===== config.mk =====
export PLATFORM = ihp-sg13g2
export DESIGN_NAME = piso_serializer_flat
export DESIGN_NICKNAME = d
export VERILOG_FILES = /design/src/rtl/serial_pkg.sv /design/src/rtl/piso_serializer_if.sv /design/src/rtl/piso_serializer.sv /design/src/flat_wrapper.sv
export SDC_FILE = /design/constraint.sdc
export NUM_CORES = 1
export LEC_CHECK = 0
export CAP_MARGIN = 20
export CORE_AREA = 18 18 81 84
export DETAILED_ROUTE_END_ITERATION = 7
export DIE_AREA = 0 0 99 102
export DONT_BUFFER_PORTS = 1
export GPL_TIMING_DRIVEN = 0
export HOLD_SLACK_MARGIN = 0.1
export PLACE_DENSITY_LB_ADDON = 0.1
export SYNTH_ARGS = -nofsm -noshare
export SYNTH_HDL_FRONTEND = slang
export SYNTH_SLANG_ARGS = --single-unit

===== constraint.sdc =====
create_clock -name clk -period 0.9 [get_ports clk]
set_input_delay 0.18 -clock clk [delete_from_list [all_inputs] [get_ports clk]]
set_output_delay 0.18 -clock clk [all_outputs]
set_load 0.01 [all_outputs]

===== src/rtl/serial_pkg.sv =====
// Shared definitions for the PISO serializer: FSM state encoding and default word width.
package serial_pkg;

    localparam int DEFAULT_WIDTH = 4;

    typedef enum logic {
        IDLE  = 1'b0,
        SHIFT = 1'b1
    } state_e;

endpackage


===== src/rtl/piso_serializer_if.sv =====
// Bundle of the parallel-input handshake and the serial output lines of the serializer.
interface piso_serializer_if
    import serial_pkg::*;
#(
    parameter int WIDTH = DEFAULT_WIDTH
) ();

    logic [WIDTH-1:0] din;
    logic             din_valid;
    logic             din_ready;
    logic             sdata;
    logic             sload;
    logic             word_done;
    logic             busy;

    modport master (
        output din,
        output din_valid,
        input  din_ready,
        input  sdata,
        input  sload,
        input  word_done,
        input  busy
    );

    modport slave (
        input  din,
        input  din_valid,
        output din_ready,
        output sdata,
        output sload,
        output word_done,
        output busy
    );

endinterface


===== src/rtl/piso_serializer.sv =====
// Parallel-in/serial-out converter: accepts a word on a valid/ready handshake and shifts it out
// MSB first, driving the load line of a downstream shift register; back-to-back words have no gap.
module piso_serializer
    import serial_pkg::*;
#(
    parameter int WIDTH = DEFAULT_WIDTH
) (
    input  logic             clk,
    input  logic             rst_n,
    piso_serializer_if.slave bus
);

    localparam int            CW   = (WIDTH > 2) ? $clog2(WIDTH) : 1;
    localparam logic [CW-1:0] LAST = CW'(WIDTH - 1);

    state_e           state_q, state_d;
    logic [WIDTH-1:0] shreg_q, shreg_d;
    logic [CW-1:0]    cnt_q, cnt_d;
    logic             done_q, done_d;
    logic             last_bit;
    logic             ready_int;
    logic             xfer;

    always_ff @(posedge clk or negedge rst_n) begin
        if (!rst_n) begin
            state_q <= IDLE;
            shreg_q <= '0;
            cnt_q   <= '0;
            done_q  <= 1'b0;
        end else begin
            state_q <= state_d;
            shreg_q <= shreg_d;
            cnt_q   <= cnt_d;
            done_q  <= done_d;
        end
    end

    // A new word loading on the last-bit edge overrides the return to IDLE, giving back-to-back words.
    always_comb begin
        state_d   = state_q;
        shreg_d   = shreg_q;
        cnt_d     = cnt_q;
        done_d    = 1'b0;
        last_bit  = (state_q == SHIFT) && (cnt_q == LAST);
        ready_int = (state_q == IDLE) || last_bit;
        xfer      = bus.din_valid && ready_int;

        if (state_q == SHIFT) begin
            shreg_d = {shreg_q[WIDTH-2:0], 1'b0};
            cnt_d   = cnt_q + CW'(1);
            if (last_bit) begin
                done_d  = 1'b1;
                cnt_d   = '0;
                state_d = IDLE;
            end
        end

        if (xfer) begin
            shreg_d = bus.din;
            cnt_d   = '0;
            state_d = SHIFT;
        end
    end

    // Ready is gated by rst_n so upstream never sees a handshake while reset is held.
    assign bus.din_ready = rst_n && ready_int;
    assign bus.sdata     = (state_q == SHIFT) && shreg_q[WIDTH-1];
    assign bus.sload     = (state_q == SHIFT);
    assign bus.busy      = (state_q == SHIFT);
    assign bus.word_done = done_q;

endmodule


===== src/flat_wrapper.sv =====
// flat-port wrapper written by rule: the top's interface ports become plain ports
module piso_serializer_flat import serial_pkg::*;
#(
    parameter int WIDTH = DEFAULT_WIDTH
)
  (clk, rst_n, bus_din, bus_din_valid, bus_din_ready, bus_sdata, bus_sload, bus_word_done, bus_busy);
  piso_serializer_if #(.WIDTH(WIDTH)) bus_i ();
  input  logic clk;
  input  logic rst_n;
  input wire logic [$bits(bus_i.din)-1:0] bus_din;
  input wire logic [$bits(bus_i.din_valid)-1:0] bus_din_valid;
  output wire logic [$bits(bus_i.din_ready)-1:0] bus_din_ready;
  output wire logic [$bits(bus_i.sdata)-1:0] bus_sdata;
  output wire logic [$bits(bus_i.sload)-1:0] bus_sload;
  output wire logic [$bits(bus_i.word_done)-1:0] bus_word_done;
  output wire logic [$bits(bus_i.busy)-1:0] bus_busy;
  assign bus_i.din = bus_din;
  assign bus_i.din_valid = bus_din_valid;
  assign bus_din_ready = bus_i.din_ready;
  assign bus_sdata = bus_i.sdata;
  assign bus_sload = bus_i.sload;
  assign bus_word_done = bus_i.word_done;
  assign bus_busy = bus_i.busy;
  piso_serializer #(.WIDTH(WIDTH)) u_core (.clk(clk), .rst_n(rst_n), .bus(bus_i));
endmodule

* Word-level counts from Yosys, hierarchy flattened
Cells that the tools add are included.
Storage, ports and cells: flip-flop bits (word level) 8, bits of input ports 7
Operators by class: equality and inequality tests 1, multiplexer cells 10, $add $sub $neg 1, bitwise gates (word level) 1, reductions and logical operators 6
Operators with widths (number):
- 4-bit two-way mux | 2
- 2-bit two-way mux | 3
- 1-bit two-way mux | 5
- 1-bit logical AND | 4
- 2-bit by 1-bit adder with 2-bit output (second input constant) | 1
- 2-bit == test (second input constant) | 1
- 2-bit nonzero test | 1
- 1-bit logical OR | 1
- 1-bit NOT | 1

* Longest topological paths before layout
depth in word-level cells 5, depth in mapped cells 4

* Least setup slack after synthesis
No wires, ideal clock.
kind register -> register, start point reg u_core.state_q (netlist: u_core.bus.busy), end point reg u_core.shreg_q[2], setup time 0.133 ns, data required time 0.767 ns, arrival 0.615 ns, stages on the path, launching flop included 5, buffers on the path 1, setup slack 0.152 ns, cells stage by stage dfrbpq_1 > buf_16 > mux2_2 > nor2_1 > a221oi_1
Between the ends: word-level cells in the longest chain between the ends 4, elaborated cells on any way between the ends 6
RTL lines:
- start, declared | RTL line piso_serializer.sv:16 | state_e state_q, state_d;
- start signal, assigned | RTL line piso_serializer.sv:31 | state_q <= state_d;
- 1-bit logical AND / 1-bit NOT (equally long branches) | RTL line piso_serializer.sv:44, piso_serializer.sv:45
- 1-bit logical OR | RTL line piso_serializer.sv:45 | ready_int = (state_q == IDLE) || last_bit;
- 1-bit logical AND | RTL line piso_serializer.sv:46 | xfer = bus.din_valid && ready_int;
- 4-bit two-way mux / 2-bit nonzero test (equally long branches)
- end signal, assigned | RTL line piso_serializer.sv:32 | shreg_q <= shreg_d;
- end, declared | RTL line piso_serializer.sv:17 | logic [WIDTH-1:0] shreg_q, shreg_d;
Parallel ways exist; a longest one is shown, timed or not. A chain may end at the register's enable or synchronous reset.

* Final worst setup path
start point reg u_core.state_q (netlist: u_core.bus.busy), end point reg u_core.shreg_q[1]
The elaborated chain is that of the path after synthesis.

==> impl_metrics.env <==
export IMPL_post_drt_via_cell_ratio=5.67
export IMPL_drive_gt1_share_pct=38.8
export IMPL_crit_buf_inv=3
export IMPL_antenna_found_initial=0
export IMPL_syn_to_final_growth_pct=15.3
export IMPL_first_global_vias=328
export IMPL_clkSinkCount=8
export IMPL_drc=0
export IMPL_r2r_start="u_core.bus.busy"
export IMPL_max_cap_violations=0
export IMPL_max_slew_margin_rel_pct=95.6
export IMPL_startpoint_type="register"
export IMPL_placeableCoreArea_mm2=0.00401
export IMPL_ys_seq_area_share_pct=50.9
export IMPL_pwr_share_seq_pct=54.6
export IMPL_layout_common_cells="inv_1, dfrbpq_1, buf_2, nor2_1, mux2_2"
export IMPL_die_width_um=99
export IMPL_die_area_mm2=0.0101
export IMPL_cts_made_buffers=3
export IMPL_skew_ns=0.00612
export IMPL_port_buffers=0
export IMPL_p_comb_share_pct=35.5
export IMPL_num_rows=17
export IMPL_layout_nets=58
export IMPL_status="completed"
export IMPL_critical_path_class="register to register"
export IMPL_tns_ns=0
export IMPL_ir_worst_vdd_mv=2.96
export IMPL_worstPathMaxFanout=4
export IMPL_worst_r2r_cell_count=6
export IMPL_min_period_ns=0.888
export IMPL_crit_top_cell="buf_16"
export IMPL_insertedDiodeCount=0
export IMPL_h_tree_depth=1
export IMPL_cts_root_buffer="buf_2"
export IMPL_slew_violations=0
export IMPL_ios=12
export IMPL_r2r_slack_ns=0.01
export IMPL_worstPathArrival_ns=0.92
export IMPL_die_h_um=102
export IMPL_r2r_end="u_core.shreg_q[1]"
export IMPL_tritoncts="done"
export IMPL_initial_core_util_pct=19.2
export IMPL_drv_fanout=0
export IMPL_power_uw=1440
export IMPL_rsz0062_at_grt="yes"
export IMPL_fillCellCount=286
export IMPL_globalplace_congestion=0.468
export IMPL_nWellTaps=0
export IMPL_worst_pin_slew_ns=0.110
export IMPL_holdCritPathClass="input pin to async pin"
export IMPL_cp_slowest_stage_delay_ns=0.24
export IMPL_p_leak_uw=0.198
export IMPL_grt_pass1_wl_mm=2.30
export IMPL_cts_hold_buffers=0
export IMPL_p_int_uw=1090
export IMPL_finalSetupViolations=0
export IMPL_power_density_mw_per_mm2=1620
export IMPL_fmax_mhz=1130
export IMPL_synth_nets=48
export IMPL_cp_cell_sequence="buf_16 -> buf_16 -> buf_2 -> mux2_2 -> nor2_1 -> a221oi_1"
export IMPL_vias=278
export IMPL_clockPowerShare_pct=9.9
export IMPL_p_sw_share_pct=24.3
export IMPL_grt_start_max_net_pins=10
export IMPL_wl_mm=1.38
export IMPL_critical_path_slowest_cell="dfrbpq_2"
export IMPL_drt_initial_drc_count=15
export IMPL_cts_buffer_depth=2
export IMPL_ys_warn_count=1
export IMPL_wl_per_cell_um=28.1
export IMPL_clk_latency_ns=0.15
export IMPL_layout_commonest_cell="inv_1"
export IMPL_netlist_area_um2=769
export IMPL_switching_power_uw=349
export IMPL_worstPathRequired_ns=0.93
export IMPL_cp_end_kind="register"
export IMPL_dpl_hpwl_mm=1.03
export IMPL_path_clk_slew_ns=0.05
export IMPL_drtPass1Iterations=4
export IMPL_ys_types=19
export IMPL_syn_instance_count=41
export IMPL_final_antenna_net_count=0
export IMPL_grt_use_total_pct=2.18
export IMPL_syn_avg_cell_area_um2=18.8
export IMPL_hold_violations=0
export IMPL_fin_crit_sh_pct=98.6
export IMPL_ys_ff_latch=8
export IMPL_overflow=0
export IMPL_cp_top_family="buffers and inverters"
-- metal layers --
| layer | vias up | GRT usage [%] | share of wire, % | wire length [um] |
|---|---|---|---|---|
| Metal4 | 0 | 0 | 0 | 0 |
| Metal2 | 121 | 5.83 | 55 | 759 |
| Metal5 | - | 0 | 0 | 0 |
| Metal3 | 0 | 3.16 | 45 | 617 |
| Metal1 | 157 | - | - | - |
-- stage by stage --
| stage | util, % | cells | setup slack (ns) | hold WS (ns) | cell area [um^2] |
|---|---|---|---|---|---|
| 2_1_floorplan | - | 41 | 0.152 | 0.277 | 769 |
| 3_3_place_gp | 19.2 | 41 | 0.0915 | 0.282 | 769 |
| 3_5_place_dp | 19.4 | 42 | -0.0860 | 0.282 | 777 |
| 6_report | 22.1 | 49 | 0.0123 | 0.117 | 887 |
| 4_1_cts | 22.0 | 49 | -0.00587 | 0.116 | 882 |
| 5_1_grt | 22.1 | 49 | -0.0405 | 0.104 | 887 |
-- power groups by stage --
stage	logic, uW	clock network [uW]	registers (uW)
CTS	513	151	787
finish	511	143	786
global route	558	167	803
global placement	400	0	786
detailed placement	405	0	791
floorplan	347	0	767
-- state kept, by name (all words and copies together), names as in the netlist --
signal and count:
u_core.shreg_q 4, u_core.bus.word_done 1, u_core.cnt_q 2, u_core.bus.busy 1
-- cell families (layout without fill, tap and decap cells) --
group,count (synthesis),count (layout),share of synthesized area [%]
simple gates,12,12,14.9
flops,8,8,50.9
mux,4,4,10.4
buf+inv,10,18,12.5
xor+xnor,1,1,1.89
compound gates,6,6,9.43
-- final cells by class --
type,instances,area [um^2],share of cell area [%]
Inverter,8,43.5,4.91
Timing Repair Buffer,5,78.0,8.79
Buffer,2,52.6,5.93
Sequential cell,8,394,44.4
Multi-Input combinational cell,23,292,32.9
Clock buffer,3,27.2,3.07
-- worst max path at each step --
stage,to,depth (start not counted),from,slack [ns]
2_1_floorplan,u_core.shreg_q[2],4,u_core.bus.busy,0.15
3_3_place_gp,u_core.shreg_q[2],4,u_core.bus.busy,0.09
3_5_place_dp,u_core.shreg_q[3],4,u_core.bus.busy,-0.09
6_report,u_core.shreg_q[1],6,u_core.bus.busy,0.01
4_1_cts,bus_din_ready,4,u_core.bus.busy,-0.006
5_1_grt,bus_din_ready,4,u_core.bus.busy,-0.04
-- what timing repair did --
action,in CTS,in global routing
pin swaps,2,3
gates cloned,0,0
endpoints found under the setup margin,6,5
setup buffers,4,0
resized for setup,8,1
-- cell usage after synthesis (all sizes together) --
cell type  instances  area (um^2)
xor2               1         14.5
o21ai              1         9.07
mux2               4         79.8
buf                2         52.6
nor2               4         29.0
or3                1         14.5
or2                1         10.9
and2               2         20.0
a21oi              1         9.07
nand2              2         18.1
inv                8         43.5
dfrbpq             8          392
a22oi              1         10.8
a221oi             3         43.5
and3               1         12.7
nor2b              1         9.07
Power figures use the tool's default switching activity.
